$ cat src/rtl/universal_shift_reg_if.sv
// Operation/data bundle for universal_shift_reg.
// The master drives the control and data inputs; the slave returns Q, SerOut and Tc.
interface universal_shift_reg_if #(
   parameter int WIDTH = 8
);
   logic             En;
   logic [2:0]       Mode;
   logic [WIDTH-1:0] D;
   logic             SerIn;
   logic [WIDTH-1:0] Q;
   logic             SerOut;
   logic             Tc;

   modport master (output En, Mode, D, SerIn, input Q, SerOut, Tc);
   modport slave  (input En, Mode, D, SerIn, output Q, SerOut, Tc);
endinterface

$ cat src/rtl/universal_shift_reg.sv
// WIDTH-bit load/shift/rotate/count register: 1-cycle latency, all outputs registered, no backpressure (En=0 holds).
// Define UREG_SAT_EN to make the count modes saturate instead of wrapping.
module universal_shift_reg #(
   parameter int               WIDTH   = 8,
   parameter logic [WIDTH-1:0] RST_VAL = '0
) (
   input logic                 Clk,
   input logic                 Rst,
   universal_shift_reg_if.slave bus
);
   localparam logic [WIDTH-1:0] ONE = WIDTH'(1);

   logic [WIDTH-1:0] q_r;
   logic             ser_r;
   logic             tc_r;
   logic             at_max;
   logic             at_min;

   assign at_max = &q_r;
   assign at_min = ~|q_r;

   always_ff @(posedge Clk) begin
      if (!Rst) begin
         q_r   <= RST_VAL;
         ser_r <= 1'b0;
         tc_r  <= 1'b0;
      end else begin
         // Tc is a pulse: cleared on every cycle that is not a limit count.
         tc_r <= 1'b0;
         if (bus.En) begin
            case (bus.Mode)
               3'b001: q_r <= bus.D;
               3'b010: begin
                  q_r   <= {q_r[WIDTH-2:0], bus.SerIn};
                  ser_r <= q_r[WIDTH-1];
               end
               3'b011: begin
                  q_r   <= {bus.SerIn, q_r[WIDTH-1:1]};
                  ser_r <= q_r[0];
               end
               3'b100: begin
                  q_r   <= {q_r[WIDTH-2:0], q_r[WIDTH-1]};
                  ser_r <= q_r[WIDTH-1];
               end
               3'b101: begin
                  q_r   <= {q_r[0], q_r[WIDTH-1:1]};
                  ser_r <= q_r[0];
               end
               3'b110: begin
                  tc_r <= at_max;
`ifdef UREG_SAT_EN
                  if (!at_max) q_r <= q_r + ONE;
`else
                  q_r <= q_r + ONE;
`endif
               end
               3'b111: begin
                  tc_r <= at_min;
`ifdef UREG_SAT_EN
                  if (!at_min) q_r <= q_r - ONE;
`else
                  q_r <= q_r - ONE;
`endif
               end
               default: q_r <= q_r;
            endcase
         end
      end
   end

   assign bus.Q      = q_r;
   assign bus.SerOut = ser_r;
   assign bus.Tc     = tc_r;
endmodule

$ cat src/flat_wrapper.sv
// flat-port wrapper written by rule: the top's interface ports become plain ports
module universal_shift_reg_flat 
#(
   parameter int               WIDTH   = 8,
   parameter logic [WIDTH-1:0] RST_VAL = '0
)
  (Clk, Rst, bus_En, bus_Mode, bus_D, bus_SerIn, bus_Q, bus_SerOut, bus_Tc);
  universal_shift_reg_if #(.WIDTH(WIDTH)) bus_i ();
  input logic Clk;
  input logic Rst;
  input wire logic [$bits(bus_i.En)-1:0] bus_En;
  input wire logic [$bits(bus_i.Mode)-1:0] bus_Mode;
  input wire logic [$bits(bus_i.D)-1:0] bus_D;
  input wire logic [$bits(bus_i.SerIn)-1:0] bus_SerIn;
  output wire logic [$bits(bus_i.Q)-1:0] bus_Q;
  output wire logic [$bits(bus_i.SerOut)-1:0] bus_SerOut;
  output wire logic [$bits(bus_i.Tc)-1:0] bus_Tc;
  assign bus_i.En = bus_En;
  assign bus_i.Mode = bus_Mode;
  assign bus_i.D = bus_D;
  assign bus_i.SerIn = bus_SerIn;
  assign bus_Q = bus_i.Q;
  assign bus_SerOut = bus_i.SerOut;
  assign bus_Tc = bus_i.Tc;
  universal_shift_reg #(.WIDTH(WIDTH), .RST_VAL(RST_VAL)) u_core (.Clk(Clk), .Rst(Rst), .bus(bus_i));
endmodule
$ cat config.mk
export PLATFORM = asap7
export DESIGN_NAME = universal_shift_reg_flat
export DESIGN_NICKNAME = d
export VERILOG_FILES = /design/src/rtl/universal_shift_reg_if.sv /design/src/rtl/universal_shift_reg.sv /design/src/flat_wrapper.sv
export SDC_FILE = /design/constraint.sdc
export NUM_CORES = 1
export LEC_CHECK = 0
export BUFFER_PORTS_ARGS = -buffer_cell BUFx2_ASAP7_75t_R
export CORE_MARGIN = 1
export CORE_UTILIZATION = 51
export CORNER = TC
export CTS_CLUSTER_DIAMETER = 8
export CTS_CLUSTER_SIZE = 12
export DETAILED_ROUTE_END_ITERATION = 16
export HOLD_SLACK_MARGIN = 3.0
export PLACE_DENSITY = 0.78
export SYNTH_ARGS = -nofsm -noshare
export SYNTH_HDL_FRONTEND = slang
export SYNTH_SLANG_ARGS = --single-unit
$ cat constraint.sdc
# times in ps, capacitances in fF
create_clock -name Clk -period 220 [get_ports Clk]
set_input_delay 22 -clock Clk [delete_from_list [all_inputs] [get_ports Clk]]
set_output_delay 22 -clock Clk [all_outputs]
set_load 2 [all_outputs]
$ cat asap7_excerpts/config.mk
# From asap7/config.mk (excerpt)
# A value set with ?= is a default, which the design's own settings replace.
export DONT_USE_CELLS          = *x1p*_ASAP7* *xp*_ASAP7*
export DONT_USE_CELLS          += SDF* ICG*
export MIN_ROUTING_LAYER       ?= M2
export MIN_CLK_ROUTING_LAYER   ?= M4
export MAX_ROUTING_LAYER       ?= M7
$ cat asap7_excerpts/tech.lef
# From asap7/lef/asap7_tech_1x_201209.lef (excerpt)
LAYER M2
  TYPE ROUTING ;
  DIRECTION HORIZONTAL ;
  WIDTH 0.018 ;
  PITCH 0.045 0.036 ;
END M2
LAYER M3
  TYPE ROUTING ;
  DIRECTION VERTICAL ;
  PITCH 0.036 ;
  WIDTH 0.018 ;
END M3
LAYER M4
  TYPE ROUTING ;
  DIRECTION HORIZONTAL ;
  PITCH 0.048 ;
  WIDTH 0.024 ;
END M4
LAYER M5
  TYPE ROUTING ;
  DIRECTION VERTICAL ;
  PITCH 0.048 ;
  WIDTH 0.024 ;
END M5
LAYER M6
  TYPE ROUTING ;
  DIRECTION HORIZONTAL ;
  PITCH 0.064 ;
  WIDTH 0.032 ;
END M6
LAYER M7
  TYPE ROUTING ;
  DIRECTION VERTICAL ;
  PITCH 0.064 ;
  WIDTH 0.032 ;
  TYPE ROUTING ;
  DIRECTION VERTICAL ;
END M7
# From asap7/lef/asap7sc7p5t_28_R_1x_220121a.lef (excerpt)
SITE asap7sc7p5t
  CLASS CORE ;
  SIZE 0.054 BY 0.270 ;
END asap7sc7p5t
$ cat asap7_excerpts/setRC.tcl
# From asap7/setRC.tcl (excerpt)
# kohm/um and fF/um, for estimates until the routed wires are extracted.
set_layer_rc -layer M2 -resistance 4.62311E-02 -capacitance 1.84542E-01
set_layer_rc -layer M3 -resistance 3.63251E-02 -capacitance 1.53955E-01
set_layer_rc -layer M4 -resistance 2.03083E-02 -capacitance 1.89434E-01
set_layer_rc -layer M5 -resistance 1.93005E-02 -capacitance 1.71593E-01
set_layer_rc -layer M6 -resistance 1.18619E-02 -capacitance 1.76146E-01
set_layer_rc -layer M7 -resistance 1.25311E-02 -capacitance 1.47030E-01
set_wire_rc -signal -resistance 3.23151E-02 -capacitance 1.73323E-01
set_wire_rc -clock -resistance 5.13971E-02 -capacitance 1.44549E-01
$ cat asap7_excerpts/cells.lib
/* Parts of the Liberty data used for synthesis and timing (excerpt, values as in the source).
   Cells: for some kinds of gate, the type with the most instances after synthesis of the first run.
   Some cells of the worst setup path after layout of the first run are included. Delay tables are
   given for some arcs of that path, cut to the rows and columns near its slews and loads. Of an
   arc's conditions, only those that set its delay on the path are kept. Units and nominal
   conditions, the same in each file, are given once. Everything else is left out. */
/* asap7/lib/NLDM/asap7sc7p5t_AO_RVT_TT_nldm_211120.lib.gz */
library (asap7sc7p5t_AO_RVT_TT_nldm_211120) {
  delay_model : table_lookup;
  capacitive_load_unit (1,ff);
  leakage_power_unit : "1pW";
  time_unit : "1ps";
  voltage_unit : "1V";
  nom_temperature : 25;
  nom_voltage : 0.7;
  operating_conditions (PVT_0P7V_25C) {
    process : 1;
    temperature : 25;
    voltage : 0.7;
  }
  lu_table_template (delay_template_7x7_x1) {
    variable_1 : input_net_transition;
    variable_2 : total_output_net_capacitance;
  }
  cell (AO21x1_ASAP7_75t_R) {
    area : 0.08748;
    leakage_power () {
      value : 121.333;
    }
    pin (Y) {
      direction : output;
      function : "(A1 * A2) + (B)";
    }
    pin (A1) {
      direction : input;
      capacitance : 0.556025;
    }
    pin (A2) {
      direction : input;
      capacitance : 0.57002;
    }
    pin (B) {
      direction : input;
      capacitance : 0.570737;
    }
  }
  cell (AOI221x1_ASAP7_75t_R) {
    area : 0.20412;
    pin (Y) {
      direction : output;
      function : "(!A1 * !B1 * !C) + (!A1 * !B2 * !C) + (!A2 * !B1 * !C) + (!A2 * !B2 * !C)";
      timing () {
        related_pin : "A2";
        timing_sense : negative_unate;
        timing_type : combinational;
        when : "(A1 * !B1 * !B2 * !C)";
        cell_fall (delay_template_7x7_x1) {
          index_1 ("5, 10, 20, 40");
          index_2 ("0.72, 1.44");
          values ( \
            "15.5109, 19.8886", \
            "16.6583, 21.0322", \
            "18.9935, 23.3884", \
            "23.2723, 28.0131" \
          );
        }
      }
    }
    pin (A1) {
      direction : input;
      capacitance : 0.882277;
    }
    pin (A2) {
      direction : input;
      capacitance : 0.835462;
    }
    pin (B1) {
      direction : input;
      capacitance : 0.88196;
    }
    pin (B2) {
      direction : input;
      capacitance : 0.841105;
    }
    pin (C) {
      direction : input;
      capacitance : 0.869254;
    }
  }
}
/* asap7/lib/NLDM/asap7sc7p5t_INVBUF_RVT_TT_nldm_220122.lib.gz */
library (asap7sc7p5t_INVBUF_RVT_TT_nldm_211120) {
  lu_table_template (delay_template_7x7_x1) {
    variable_1 : input_net_transition;
    variable_2 : total_output_net_capacitance;
  }
  cell (BUFx3_ASAP7_75t_R) {
    area : 0.08748;
    pin (Y) {
      direction : output;
      function : "A";
      timing () {
        related_pin : "A";
        timing_sense : positive_unate;
        timing_type : combinational;
        cell_rise (delay_template_7x7_x1) {
          index_1 ("20, 40, 80");
          index_2 ("1.44, 2.88");
          values ( \
            "20.3993, 22.7706", \
            "25.6271, 28.069", \
            "32.6833, 35.2581" \
          );
        }
      }
    }
    pin (A) {
      direction : input;
      capacitance : 0.62959;
    }
  }
  cell (INVx1_ASAP7_75t_R) {
    area : 0.04374;
    leakage_power () {
      value : 51.1588;
    }
    pin (Y) {
      direction : output;
      function : "!A";
    }
    pin (A) {
      direction : input;
      capacitance : 0.619928;
    }
  }
}
/* asap7/lib/NLDM/asap7sc7p5t_OA_RVT_TT_nldm_211120.lib.gz */
library (asap7sc7p5t_OA_RVT_TT_nldm_211120) {
  lu_table_template (delay_template_7x7_x1) {
    variable_1 : input_net_transition;
    variable_2 : total_output_net_capacitance;
  }
  cell (OA21x2_ASAP7_75t_R) {
    area : 0.10206;
    pin (Y) {
      direction : output;
      function : "(A1 * B) + (A2 * B)";
      timing () {
        related_pin : "A2";
        timing_sense : positive_unate;
        timing_type : combinational;
        cell_rise (delay_template_7x7_x1) {
          index_1 ("10, 20");
          index_2 ("1.44, 2.88");
          values ( \
            "21.9589, 25.6327", \
            "25.0815, 28.7889" \
          );
        }
      }
    }
    pin (A1) {
      direction : input;
      capacitance : 0.554684;
    }
    pin (A2) {
      direction : input;
      capacitance : 0.584891;
    }
    pin (B) {
      direction : input;
      capacitance : 0.572654;
    }
  }
}
/* asap7/lib/NLDM/asap7sc7p5t_SEQ_RVT_TT_nldm_220123.lib */
library (asap7sc7p5t_SEQ_RVT_TT_nldm_220123) {
  lu_table_template (delay_template_7x7) {
    variable_1 : input_net_transition;
    variable_2 : total_output_net_capacitance;
  }
  cell (DFFHQNx1_ASAP7_75t_R) {
    area : 0.2916;
    leakage_power () {
      value : 229.737;
    }
    pin (QN) {
      direction : output;
      function : "IQN";
    }
    pin (CLK) {
      direction : input;
      capacitance : 0.474736;
    }
    pin (D) {
      direction : input;
      capacitance : 0.558822;
    }
    ff (IQN,IQNN) {
      clocked_on : "CLK";
      next_state : "!D";
    }
  }
  cell (DFFHQNx2_ASAP7_75t_R) {
    area : 0.30618;
    pin (QN) {
      direction : output;
      function : "IQN";
      timing () {
        related_pin : "CLK";
        timing_sense : non_unate;
        timing_type : rising_edge;
        cell_fall (delay_template_7x7) {
          index_1 ("10, 20");
          index_2 ("1.44, 2.88, 5.76");
          values ( \
            "58.7106, 64.7409, 74.138", \
            "62.0202, 68.0518, 77.445" \
          );
        }
      }
    }
    pin (CLK) {
      direction : input;
      capacitance : 0.474859;
    }
    pin (D) {
      direction : input;
      capacitance : 0.559029;
    }
    ff (IQN,IQNN) {
      clocked_on : "CLK";
      next_state : "!D";
    }
  }
}
/* asap7/lib/NLDM/asap7sc7p5t_SIMPLE_RVT_TT_nldm_211120.lib.gz */
library (asap7sc7p5t_SIMPLE_RVT_TT_nldm_211120) {
  lu_table_template (delay_template_7x7_x1) {
    variable_1 : input_net_transition;
    variable_2 : total_output_net_capacitance;
  }
  cell (AND4x1_ASAP7_75t_R) {
    area : 0.10206;
    pin (Y) {
      direction : output;
      function : "(A * B * C * D)";
      timing () {
        related_pin : "B";
        timing_sense : positive_unate;
        timing_type : combinational;
        cell_rise (delay_template_7x7_x1) {
          index_1 ("10, 20");
          index_2 ("0.72, 1.44, 2.88");
          values ( \
            "29.0644, 33.2194, 40.2012", \
            "31.2459, 35.3909, 42.3627" \
          );
        }
      }
    }
    pin (A) {
      direction : input;
      capacitance : 0.59462;
    }
    pin (B) {
      direction : input;
      capacitance : 0.552521;
    }
    pin (C) {
      direction : input;
      capacitance : 0.549304;
    }
    pin (D) {
      direction : input;
      capacitance : 0.567779;
    }
  }
  cell (FAx1_ASAP7_75t_R) {
    area : 0.20412;
    pin (CON) {
      direction : output;
      function : "(!A * !B) + (!A * !CI) + (!B * !CI)";
      timing () {
        related_pin : "B";
        timing_sense : negative_unate;
        timing_type : combinational;
        when : "(!A * CI)";
        cell_rise (delay_template_7x7_x1) {
          index_1 ("20, 40, 80, 160");
          index_2 ("1.44, 2.88");
          values ( \
            "31.0582, 42.4856", \
            "37.3889, 48.8179", \
            "48.7859, 62.1696", \
            "64.2032, 82.0379" \
          );
        }
      }
    }
    pin (SN) {
      direction : output;
      function : "(A * B * !CI) + (A * !B * CI) + (!A * B * CI) + (!A * !B * !CI)";
    }
    pin (A) {
      direction : input;
      capacitance : 1.82696;
    }
    pin (B) {
      direction : input;
      capacitance : 1.99671;
    }
    pin (CI) {
      direction : input;
      capacitance : 1.49446;
    }
  }
  cell (NAND2x1_ASAP7_75t_R) {
    area : 0.08748;
    leakage_power () {
      value : 91.2355;
    }
    pin (Y) {
      direction : output;
      function : "(!A) + (!B)";
    }
    pin (A) {
      direction : input;
      capacitance : 0.990183;
    }
    pin (B) {
      direction : input;
      capacitance : 0.990331;
    }
  }
}
# --- Yosys cells after proc, flatten, opt, wreduce, memory -nomap -nowiden ---
# Index checks and enable logic that the tools add are counted.
totals:
  regBits: 10
  latch_bits: 0
  ramBits: 0
  mem_bits_ro: 0
  in_bits: 15
  output_inout_bits: 10
  wordCells: 25
  n_memories: 0
op_classes:
  n_addsub: 2
  mul: 0
  div: 0
  magnitude_cmp: 0
  eq_ne: 7
  shifts: 0
  mux: 3
  n_bitwise: 0
  reduce_logical: 10
ops:
  columns: ["cell", "n"]
  rows:
  - ["case mux 8 bit (7 select lines)", 1]
  - ["== test 3 bit (second input constant)", 4]
  - ["adder 8 x 1 -> 8 bit (second input constant)", 1]
  - ["AND reduction 8 bit", 1]
  - ["OR reduction 8 bit", 1]
  - ["subtractor 8 x 1 -> 8 bit (second input constant)", 1]
  - ["nonzero test 7 bit", 1]
  - ["== test 3 x 2 -> 1 bit (second input constant)", 2]
  - ["AND reduction 2 bit", 3]
  - ["case mux 1 bit (2 select lines)", 2]
  - ["OR reduction 2 bit", 2]
  - ["== test 3 x 1 -> 1 bit (second input constant)", 1]
  - ["nonzero test 2 bit", 1]
  - ["zero test 1 bit", 1]

# --- Depth between registers and ports, before layout ---
# Gate-level depths: netlist of the first run.
depth:
  ltp_word: 4
  depth_mapped: 9
  depth_no_buf: 8

# --- Least setup slack after synthesis of the first run ---
# Ideal clock, no wire load.
synth_path:
  path_type: "reg2reg"
  start: "register u_core.q_r[1], in the netlist u_core.bus.Q[1]"
  end: "register u_core.q_r[6], in the netlist u_core.bus.Q[6]"
  setup_ps: 19.3
  t_arrival_ps: 232.9
  required_ps: 200.7
  slack_ps: -32.2
  stages_incl_launch_ff: 7
  n_path_buf: 0
  synth_period_minus_slack_ps: 252.2
  path_cell_list: "DFFHQNx1 -> FAx1 -> INVx1 -> OR4x1 -> OA21x2 -> AO21x1 -> AOI221x1"
synth_via:
  elab_chain_cells: 2
  word_cells_on_any_way: 3
  classes_between: "2 x add/sub; 1 x mux"
synth_lines:
  columns: ["item", "line_no", "rtl"]
  rows:
  - ["from (decl)", "universal_shift_reg.sv:13", "logic [WIDTH-1:0] q_r;"]
  - ["from (signal assigned)", "universal_shift_reg.sv:32", "3'b001: q_r <= bus.D;"]
  - ["from (signal assigned)", "universal_shift_reg.sv:34", "q_r <= {q_r[WIDTH-2:0], bus.SerIn};"]
  - ["from (signal assigned)", "universal_shift_reg.sv:38", "q_r <= {bus.SerIn, q_r[WIDTH-1:1]};"]
  - ["subtractor 8 x 1 -> 8 bit / adder 8 x 1 -> 8 bit (equally long branches)", "universal_shift_reg.sv:62, universal_shift_reg.sv:54", null]
  - ["case mux 8 bit (7 select lines) *", "universal_shift_reg.sv:31", "case (bus.Mode)"]
# Mark *: on every way between the ends. The rest lies on a longest branch, timed or not.
# A chain may end at the register's enable or synchronous reset.

# --- Final worst setup path of the first run ---
# Same ends and word-level chain as after synthesis.

# --- Cells and area after synthesis of the first run, for the excerpt's cell types ---
synth_cell_usage:
  columns: ["cell_type", "n", "area_um2"]
  rows:
  - ["INVx1", 19, 0.831]
  - ["AO21x1", 14, 1.225]
  - ["DFFHQNx1", 10, 2.916]
  - ["NAND2x1", 9, 0.787]
  - ["OA21x2", 8, 0.816]
  - ["AND4x1", 6, 0.612]
  - ["AOI221x1", 5, 1.021]
  - ["BUFx3", 4, 0.350]
  - ["FAx1", 1, 0.204]
  - ["other types (25)", 78, 8.617]
  - ["all cells", 154, 17.379]

# --- Slew, load and delay along the final worst setup path of the first run ---
# Loads are pin plus wire capacitance. Wire resistance can move a delay away from a plain table lookup.
layout_path_start:
  path_type: "reg2reg"
  launch_clock_arrival_ps: 38.5
layout_path_arcs:
  columns: ["cell_type", "pins", "edges", "wire_delay_in_ps", "input_transition_ps", "fanout", "output_load_fF", "arc_delay_ps"]
  rows:
  - ["DFFHQNx2", "CLK to QN", "rise to fall", 0.0, 18.6, 4, 5.02, 74.1]
  - ["FAx1", "B to CON", "fall to rise", 0.9, 40.1, 3, 2.42, 45.1]
  - ["BUFx3", "A to Y", "rise to rise", 0.1, 63.2, 2, 1.42, 29.7]
  - ["AND4x1", "B to Y", "rise to rise", 0.1, 10.6, 1, 0.85, 29.9]
  - ["OA21x2", "A2 to Y", "rise to rise", 0.1, 16.3, 2, 1.72, 24.6]
  - ["AO21x1", "A2 to Y", "rise to rise", 0.1, 13.4, 1, 1.02, 20.6]
  - ["AOI221x1", "A2 to Y", "rise to fall", 0.1, 13.5, 1, 0.61, 16.8]
layout_path_end:
  t_arrival_ps: 281.0
  required_ps: 252.5
  slack_ps: -28.5

==> run_results.csv, run 1 <==
group,metric,value,unit
floorplan,dieArea,61.42,µm²
power_and_ir_drop,p_comb_share,51.8,%
cts,path_clk_slew,19,ps
worst_setup_path,critPathSlowestCell,"DFFHQNx2",
global_route,grt_pass1_wl,695,µm
routing,vias,1624,
cells_and_area,drive_gt1_share,50.98,%
worst_setup_path,critPathKind,"flop to flop",
routing,dr.pass1.iters,2,
global_route,track_usage,8.889,%
worst_setup_path,critPathCapture,"u_core.bus.Q[6]",
timing,final_max_slew_viol_count,0,
run_status,violations,"negative setup slack",
job,drv_cap,0,
worst_setup_path,timing.critical_path.buf_inv,1,
run_status,status,"finished, violations left",
cts,cts_root_buffer,"BUFx2",
timing,hold_ws,14.04,ps
yosys,synth_async_sr_flop_share,0,%
power_and_ir_drop,clock_power_share,15.6,%
placed_design,dp_hpwl,346,µm
cts,cts_tree,"done",
floorplan,die_h,7.837,µm
global_route,grt_pass1_vias,1618,
worst_setup_path,arrival,281,ps
timing,max_slew_margin,79.03,%
worst_setup_path,reg2reg_from,"u_core.bus.Q[1]",
power_and_ir_drop,p_leak,20.42,nW
power_and_ir_drop,power_frac_seq,32.6,%
routing,ant_nets,0,
power_and_ir_drop,power-per-cell-area,8735,mW/mm²
yosys,yosys-top-cells-area,"DFFHQNx1 (17%), AO21x1 (7.0%), AOI221x1 (5.9%)",
timing,hold_violations,0,
timing,layout_min_cycle_time,248.5,ps
routing,avgViaCountPerCell,6.602,
yosys,yosys.cell_count.top_type,"INVx1",
floorplan,num_rows,21,
min_path,min_path_type,"input pin to flop",
yosys,syn_nets,170,
cts,clock_latency,39,ps
global_route,grt_max_degree,20,
routing,drtIter0Drc,44,
cts,cts-htree-levels,1,
timing,setup_violations,9,
timing,fin_ws,-28.49,ps
timing,fin_skew,2.424,ps
timing,rsz0062_at_grt,"yes",
worst_setup_path,critPathLaunchType,"flop",
yosys,yosysTopAreaCell,"DFFHQNx1",
yosys,ys_top_cells_by_count,"INVx1 (19), AO21x1 (14), DFFHQNx1 (10), BUFx2 (9), NAND2x1 (9)",
cells_and_area,syn_to_final_growth,33.06,%
floorplan,io_pins,25,
global_route,grt-ovfl-total,0,
timing,post-route-period-util,112.9,%
placed_design,io_buffers,24,
yosys,ys_seq_elements,10,
worst_setup_path,cp_num_cells,6,
placed_design,place_congestion,0.4833,
yosys,netlist_area,17.38,µm²
yosys,synth.yosys.warnings,1,
yosys,synth.distinct_cells,34,
floorplan,die_x,7.837,µm
yosys,yosysTopAreaCellShare,16.78,%
yosys,syn_inst,154,
cts,cts_sinks,10,
worst_setup_path,ff2ff_setup_slack,-28,ps
yosys,synth_flop_cell,"DFFHQNx1",
yosys,ys_seq_area_share,16.78,%
worst_setup_path,critPathTopFamily,"flip-flops",
placed_design,dp_cells,239,
worst_setup_path,crit_path_end_kind,"flop",
placed_design,pre_cts_ws,-52.51,ps
worst_setup_path,crit_required,252,ps
worst_setup_path,startpoint,"u_core.bus.Q[1]",
timing,worst_slew_pin_slew,67.09,ps
power_and_ir_drop,vdd_ir_drop_max,6377,µV
worst_setup_path,cp_max_fo,4,
power_and_ir_drop,internal-power,0.1298,mW
worst_setup_path,cpPeakStageDelay,74,ps
floorplan,core-area,32.76,µm²
worst_setup_path,reg2reg_to,"u_core.bus.Q[6]",
routing,drc,0,
cells_and_area,layoutNonFillerInstCount,246,
cells_and_area,nNetsFinal,222,
cts,numCtsBuffers,3,
floorplan,start_util,53.05,%
power_and_ir_drop,p_switching,0.07217,mW
worst_setup_path,cp_cell_sequence,"FAx1 > BUFx3 > AND4x1 > OA21x2 > AO21x1 > AOI221x1",
yosys,synth.avg_cell_area,0.1129,µm²
worst_setup_path,rr_worst_depth,6,
timing,max_freq,4024,MHz
power_and_ir_drop,power.share.switching,35.73,%
routing,wl,412,µm
cells_and_area,fill_cells,190,
routing,post_drt_wl_per_cell,1.675,µm
cts,clock_path_buffers,2,
cells_and_area,antenna_cells,0,
layer usage:
layer  part of all wire, %  global-route usage (%)  wire length, µm  vias up
M7                       0                       0                0        -
M6                       0                       0                0        0
M5                     2.4                   2.450               10        0
M4                      10                   2.014               43       12
M3                      55                   20.90              225      106
M2                      32                   17.27              132      858
M1                       -                       -                -      648
power groups by stage:
stage               logic (mW)  registers [mW]  clock network (mW)
CTS                      0.103          0.0656              0.0313
global route             0.109          0.0662              0.0330
global placement        0.0998          0.0671                   0
finish                   0.105          0.0659              0.0315
floorplan               0.0742          0.0638                   0
detailed placement       0.102          0.0673                   0
worst min path at each step:
| stage | startpoint | endpoint | slack (ps) | depth (start not counted) |
|---|---|---|---|---|
| finish | bus_En | u_core.bus.Tc | 14 | 2 |
| detailed placement | Rst | u_core.bus.Q[1] | 47 | 2 |
| floorplan | Rst | u_core.bus.Tc | 25 | 1 |
| CTS | Rst | u_core.bus.Q[1] | 4 | 2 |
| global route | bus_En | u_core.bus.Tc | 14 | 2 |
| global placement | Rst | u_core.bus.Q[1] | 47 | 2 |
worst reg2reg max path: cells and delay by family (launching register included):
kind / cells / stage delay, ps
compound gates: 3 / 62
fa+ha+maj: 1 / 46
buf+inv: 1 / 30
flops: 1 / 74
simple gates: 1 / 30
cell type report:
cell class                 count  area (µm²)  area share (%)
inverter                      22       1.094           4.729
multi-input combinational    107       12.25           52.96
clock buffer                   3      0.2187          0.9458
sequential                    10       2.931           12.67
tap                           42       1.225           5.296
timing repair buffer          62       5.409           23.39
metrics by stage:
stage	utilization, %	power, mW	area (µm²)	setup TNS, ps
finish	70.58	0.2020	23.12	-163.5
global placement	68.14	0.1668	22.32	-236.3
detailed placement	68.14	0.1689	22.32	-283.4
floorplan	-	0.1380	17.50	-104.6
global route	70.58	0.2079	23.12	-214.1
CTS	69.78	0.1998	22.86	-144.2
flip-flops by register name (all words and copies together) (netlist names):
| signal | cells |
|---|---|
| u_core.bus.Q | 8 |
| u_core.bus.SerOut | 1 |
| u_core.bus.Tc | 1 |
timing repair:
action                                  in CTS  in global routing
setup buffers                                1                  2
hold endpoints to repair                     0                  1
gates resized for setup                      2                  1
hold buffers                                 0                  1
pin swaps                                   10                 10
endpoints found under the setup margin       8                  8
cells in the final DEF, fill, tap and decap left out:
cell type	Yosys	routed
NOR2x1	2	2
OR4x1	3	3
INVx1	19	19
AND5x1	3	2
AOI21x1	3	3
BUFx6f	2	6
MAJx2	1	1
DFFHQNx1	10	9
BUFx3	4	31
XNOR2x2	4	4
AND5x2	0	1
DFFHQNx2	0	1
OA211x2	8	8
BUFx2	9	28
AO21x1	14	14
NAND2x1	9	9
NAND3x1	1	1
AO32x1	1	1
AOI211x1	3	3
AND4x1	6	6
AO22x1	2	2
OA21x2	8	8
AND2x2	5	5
AOI22x1	1	1
OR2x2	4	4
FAx1	1	1
AOI221x1	5	5
XOR2x2	1	1
AO21x2	2	2
AND3x1	5	5
OAI21x1	7	7
AO31x2	1	1
INVx8	1	1
OR3x1	6	6
INVx2	2	2
AO221x1	1	1
cells by family (layout without fill, tap and decap cells):
logic type / after synthesis / after routing / share of synthesized area, %
AO/OA/AOI/OAI: 56 / 56 / 39.09
AND/OR/NAND/NOR: 44 / 44 / 23.83
XOR/XNOR: 5 / 5 / 4.614
flip-flops: 10 / 10 / 16.78
buffers and inverters: 37 / 87 / 13.76
adder cells (fa/ha/maj): 2 / 2 / 1.930
Power figures use the tool's default switching activity.
==> run 2: changes to the inputs <==
CORE_ASPECT_RATIO = 1.4   (was default)
CTS_CLUSTER_DIAMETER = 30   (was 8)
==> run_results.csv, run 2 (synthesis results as in run 1) <==
group,metric,value,unit
run_status,status,"finished, violations left",
run_status,violations,"negative setup slack",
timing,fin_setup_tns,-91.72,ps
worst_setup_path,crit_path_end_kind,"flop",
min_path,min_path_type,"input pin to flop",
timing,worst_slew_pin_slew,66.71,ps
global_route,track_usage,9.141,%
cts,path_clk_slew,22,ps
worst_setup_path,critPathCapture,"u_core.bus.Q[6]",
global_route,grt-ovfl-total,0,
timing,max_freq,4158,MHz
worst_setup_path,crit_required,247,ps
global_route,grt_pass1_vias,1595,
cells_and_area,largest_reg_flops,8,
timing,setup_violations,7,
timing,post-route-period-util,109.3,%
cells_and_area,final_area,23.20,µm²
cells_and_area,syn_to_final_growth,33.48,%
cts,numCtsBuffers,3,
worst_setup_path,reg2reg_to,"u_core.bus.Q[6]",
floorplan,start_util,52.98,%
cells_and_area,final_common_cell,"BUFx3",
worst_setup_path,arrival,268,ps
floorplan,core-area,32.81,µm²
cells_and_area,final_cell_mix,"BUFx3 (33), BUFx2 (28), INVx1 (19)",
worst_setup_path,cp_cell_sequence,"FAx1 > BUFx3 > AND4x1 > OA21x2 > BUFx3 > OAI21x1 > AOI221x1",
timing,hold_ws,12.35,ps
worst_setup_path,rr_worst_depth,7,
routing,drc,0,
timing,max_slew_margin,79.15,%
placed_design,io_buffers,24,
routing,drtIter0Drc,36,
cells_and_area,drive_gt1_share,50.49,%
routing,post_drt_wl_per_cell,1.697,µm
worst_setup_path,critPathSlowestCell,"DFFHQNx1",
timing,layout_min_cycle_time,240.5,ps
worst_setup_path,cpPeakStageDelay,65,ps
timing,final_max_slew_viol_count,0,
timing,fin_skew,2.636,ps
worst_setup_path,cp_num_cells,7,
global_route,grt_pass1_wl,722,µm
worst_setup_path,cp_max_fo,3,
worst_setup_path,startpoint,"u_core.bus.Q[0]",
floorplan,io_pins,25,
worst_setup_path,critPathTopFamily,"flip-flops",
cells_and_area,antenna_cells,0,
power_and_ir_drop,vdd_ir_drop_max,2975,µV
global_route,grt_max_degree,20,
cts,clock_latency,41,ps
placed_design,place_area,22.41,µm²
cts,cts-htree-levels,1,
job,drv_cap,0,
floorplan,die_x,6.933,µm
worst_setup_path,critPathLaunchType,"flop",
min_path,whs_path_depth,2,
floorplan,die_h,8.906,µm
power_and_ir_drop,design_power_total,0.2104,mW
worst_setup_path,ff2ff_setup_slack,-20,ps
floorplan,dieArea,61.75,µm²
cts,cts_tree,"done",
cts,cts_root_buffer,"BUFx2",
timing,hold_violations,0,
power_and_ir_drop,power-per-cell-area,9070,mW/mm²
timing,rsz0062_at_grt,"yes",
routing,dr.pass1.iters,2,
power_and_ir_drop,p_leak,20.19,nW
routing,ant_nets,0,
placed_design,place_congestion,0.5056,
routing,avgViaCountPerCell,6.425,
worst_setup_path,critPathMostFrequentCell,"BUFx3",
routing,wl,431,µm
cts,cts_sinks,10,
floorplan,num_rows,25,
worst_setup_path,timing.critical_path.buf_inv,2,
worst_setup_path,critPathKind,"flop to flop",
cells_and_area,final_core_utilization,70.71,%
timing,fin_ws,-20.50,ps
cts,clock_path_buffers,2,
placed_design,dp_hpwl,350,µm
worst_setup_path,reg2reg_from,"u_core.bus.Q[0]",
routing,vias,1632,
cells_and_area,nNetsFinal,221,
-- run 2: layout make-up --
cell class	count	area, µm²
clock buffers	4	0.3353
fillers	183	9.608
inverters	22	1.094
multi-input cells	107	12.25
flip-flops and latches	10	2.916
well taps	50	1.458
repair buffers	61	5.147
-- run 2: worst reg2reg max path: cells and delay by family, from the launching register on --
family	cells	stage delay, ps
DFF	1	65
adders and majority gates	1	35
and+or+nand+nor	1	30
buffers and inverters	2	46
AOI/OAI and AO/OA	3	51
-- run 2: worst min-delay path by stage --
stage | to | start
after floorplan | u_core.bus.Tc | Rst
after global placement | u_core.bus.Q[1] | Rst
after detailed placement | u_core.bus.Q[1] | Rst
after CTS | u_core.bus.Tc | bus_En
after global routing | u_core.bus.Tc | bus_En
final | u_core.bus.Tc | bus_En
-- run 2: repair_timing --
action | 4_1_cts | 5_1_grt
setup buffers | 1 | 0
hold buffers | 1 | 0
resized for setup | 4 | 0
pin swaps | 13 | 7
endpoints found under the setup margin | 8 | 8
hold endpoints to repair | 2 | 0
-- run 2: power by group --
| group | switching, mW | total, mW | internal, mW |
|---|---|---|---|
| combinational | 0.0490 | 0.103 | 0.0538 |
| clock | 0.0204 | 0.0426 | 0.0222 |
| sequential | 0.00566 | 0.0649 | 0.0593 |
| total | 0.0751 | 0.210 | 0.135 |
-- run 2: per-layer routing --
metal	routed length, µm	GRT usage, %
M4	26	1.189
M5	17	4.147
M3	251	21.68
M7	0	0
M2	135	16.49
M6	0	0
-- run 2: through the flow --
stage,cells,setup WS [ps]
floorplan,154,-31.26
finish,254,-20.50
CTS,254,-20.79
global placement,248,-50.52
global route,254,-25.93
detailed placement,248,-54.95
==> run 3: changes to the inputs <==
CORE_UTILIZATION = 35   (was 51)
PLACE_DENSITY = default   (was 0.78)
==> run_results.csv, run 3 (synthesis results as in run 1) <==
group,metric,value,unit
run_status,status,"finished, violations left",
run_status,violations,"negative setup slack",
global_route,grt_pass1_vias,1598,
global_route,grt_max_degree,20,
cts,numCtsBuffers,3,
cts,cts_root_buffer,"BUFx2",
timing,max_freq,4064,MHz
floorplan,io_pins,25,
placed_design,dp_hpwl,355.3,µm
floorplan,die_x,7.955,µm
cells_and_area,largest_reg_flops,8,
cts,cts-htree-levels,1,
timing,hold_violations,0,
timing,max_slew_margin,77.68,%
cts,clock_path_buffers,2,
placed_design,io_buffers,24,
worst_setup_path,arrival,278,ps
power_and_ir_drop,vdd_ir_drop_max,3089,µV
cells_and_area,antenna_cells,0,
timing,final_max_slew_viol_count,0,
timing,rsz0062_at_grt,"yes",
worst_setup_path,critPathTopFamily,"flip-flops",
routing,avgViaCountPerCell,6.133,
cells_and_area,final_cell_mix,"BUFx3 (33), BUFx2 (27), INVx1 (18)",
global_route,grt-ovfl-total,0,
worst_setup_path,critPathSlowestCell,"DFFHQNx1",
cells_and_area,fill_cells,271,
routing,ant_nets,0,
power_and_ir_drop,p_leak,20.41,nW
routing,drtIter0Drc,22,
worst_setup_path,cp_cell_sequence,"FAx1 > INVx1 > OR4x1 > OA21x2 > BUFx3 > OAI21x1 > AOI221x1",
routing,wl,419,µm
floorplan,dieArea,82.23,µm²
min_path,min_path_type,"input pin to flop",
cts,cts_sinks,10,
worst_setup_path,timing.critical_path.buf_inv,2,
global_route,grt_pass1_wl,686,µm
routing,wl_m3,239,µm
cts,path_clk_slew,18,ps
routing,m2_length,132,µm
worst_setup_path,crit_required,252,ps
timing,worst_slew_pin_slew,71.42,ps
global_route,track_usage,6.546,%
floorplan,num_rows,30,
floorplan,start_util,36.45,%
cells_and_area,drive_gt1_share,50.49,%
placed_design,place_congestion,0.4931,
job,drv_cap,0,
cts,clock_latency,39,ps
worst_setup_path,critPathKind,"flop to flop",
cts,cts_tree,"done",
worst_setup_path,cpPeakStageDelay,63,ps
timing,layout_min_cycle_time,246.1,ps
cells_and_area,syn_to_final_growth,34.73,%
floorplan,core-area,47.68,µm²
cells_and_area,nNetsFinal,222,
timing,fin_ws,-26.07,ps
power_and_ir_drop,power-per-cell-area,8548,mW/mm²
timing,setup_violations,8,
worst_setup_path,critPathLaunchType,"flop",
routing,drc,0,
routing,dr.pass1.iters,2,
routing,post_drt_wl_per_cell,1.587,µm
floorplan,die_h,10.34,µm
routing,vias,1619,
timing,fin_skew,2.465,ps
timing,fin_setup_tns,-102.6,ps
cells_and_area,final_common_cell,"BUFx3",
timing,post-route-period-util,111.8,%
routing,routed-wl-m4,23,µm
worst_setup_path,cp_max_fo,4,
worst_setup_path,crit_path_end_kind,"flop",
power_and_ir_drop,design_power_total,0.2001,mW
## run 3: final timing paths
check	startpoint	end	slack [ps]	cells past startpoint
max reg2reg	u_core.bus.Q[1]	u_core.bus.Q[6]	-26	7
min	bus_En	u_core.bus.Tc	16	2
min reg2reg	u_core.bus.SerOut	u_core.bus.SerOut	76	2
max	u_core.bus.Q[1]	u_core.bus.Q[6]	-26	7
## run 3: stage by stage
stage / area (µm²) / util, % / hold slack (ps) / instances / setup WS [ps]
4_1_cts: 23.31 / 48.90 / 14.66 / 264 / -27.18
3_3_place_gp: 22.85 / 47.92 / 47.28 / 259 / -50.77
6_report: 23.42 / 49.11 / 15.82 / 264 / -26.07
2_1_floorplan: 17.50 / - / 24.77 / 154 / -31.26
3_5_place_dp: 22.85 / 47.92 / 47.64 / 259 / -57.44
5_1_grt: 23.42 / 49.11 / 15.22 / 264 / -36.21
## run 3: final cells by class
class                           count  area (µm²)  share of cell area, %
Clock buffer                        3      0.2187                 0.9340
Sequential cell                    10       2.916                  12.45
Multi-Input combinational cell    107       12.07                  51.56
Inverter                           22       1.123                  4.795
Timing Repair Buffer               62       5.336                  22.79
Tap cell                           60       1.750                  7.472
## run 3: per-layer routing
layer | up-vias | share of wire [%] | global-route usage, %
M3 | 73 | 57 | 15.18
M7 | - | 0 | 0
M6 | 0 | 0 | 0
M5 | 0 | 5.5 | 3.053
M1 | 648 | - | -
M2 | 876 | 32 | 12.15
M4 | 22 | 5.5 | 0.6893
## run 3: power by group
part	leakage, nW	switching (mW)	internal [mW]
logic	18.0	0.0492	0.0555
clock network	0.205	0.0169	0.0140
registers	2.25	0.00504	0.0595
## run 3: what timing repair did
action | CTS | global route
pin swaps | 14 | 2
setup buffers | 1 | 0
resized for setup | 4 | 3
endpoints found under the setup margin | 8 | 9
hold buffers | 1 | 0
hold endpoints to repair | 1 | 0
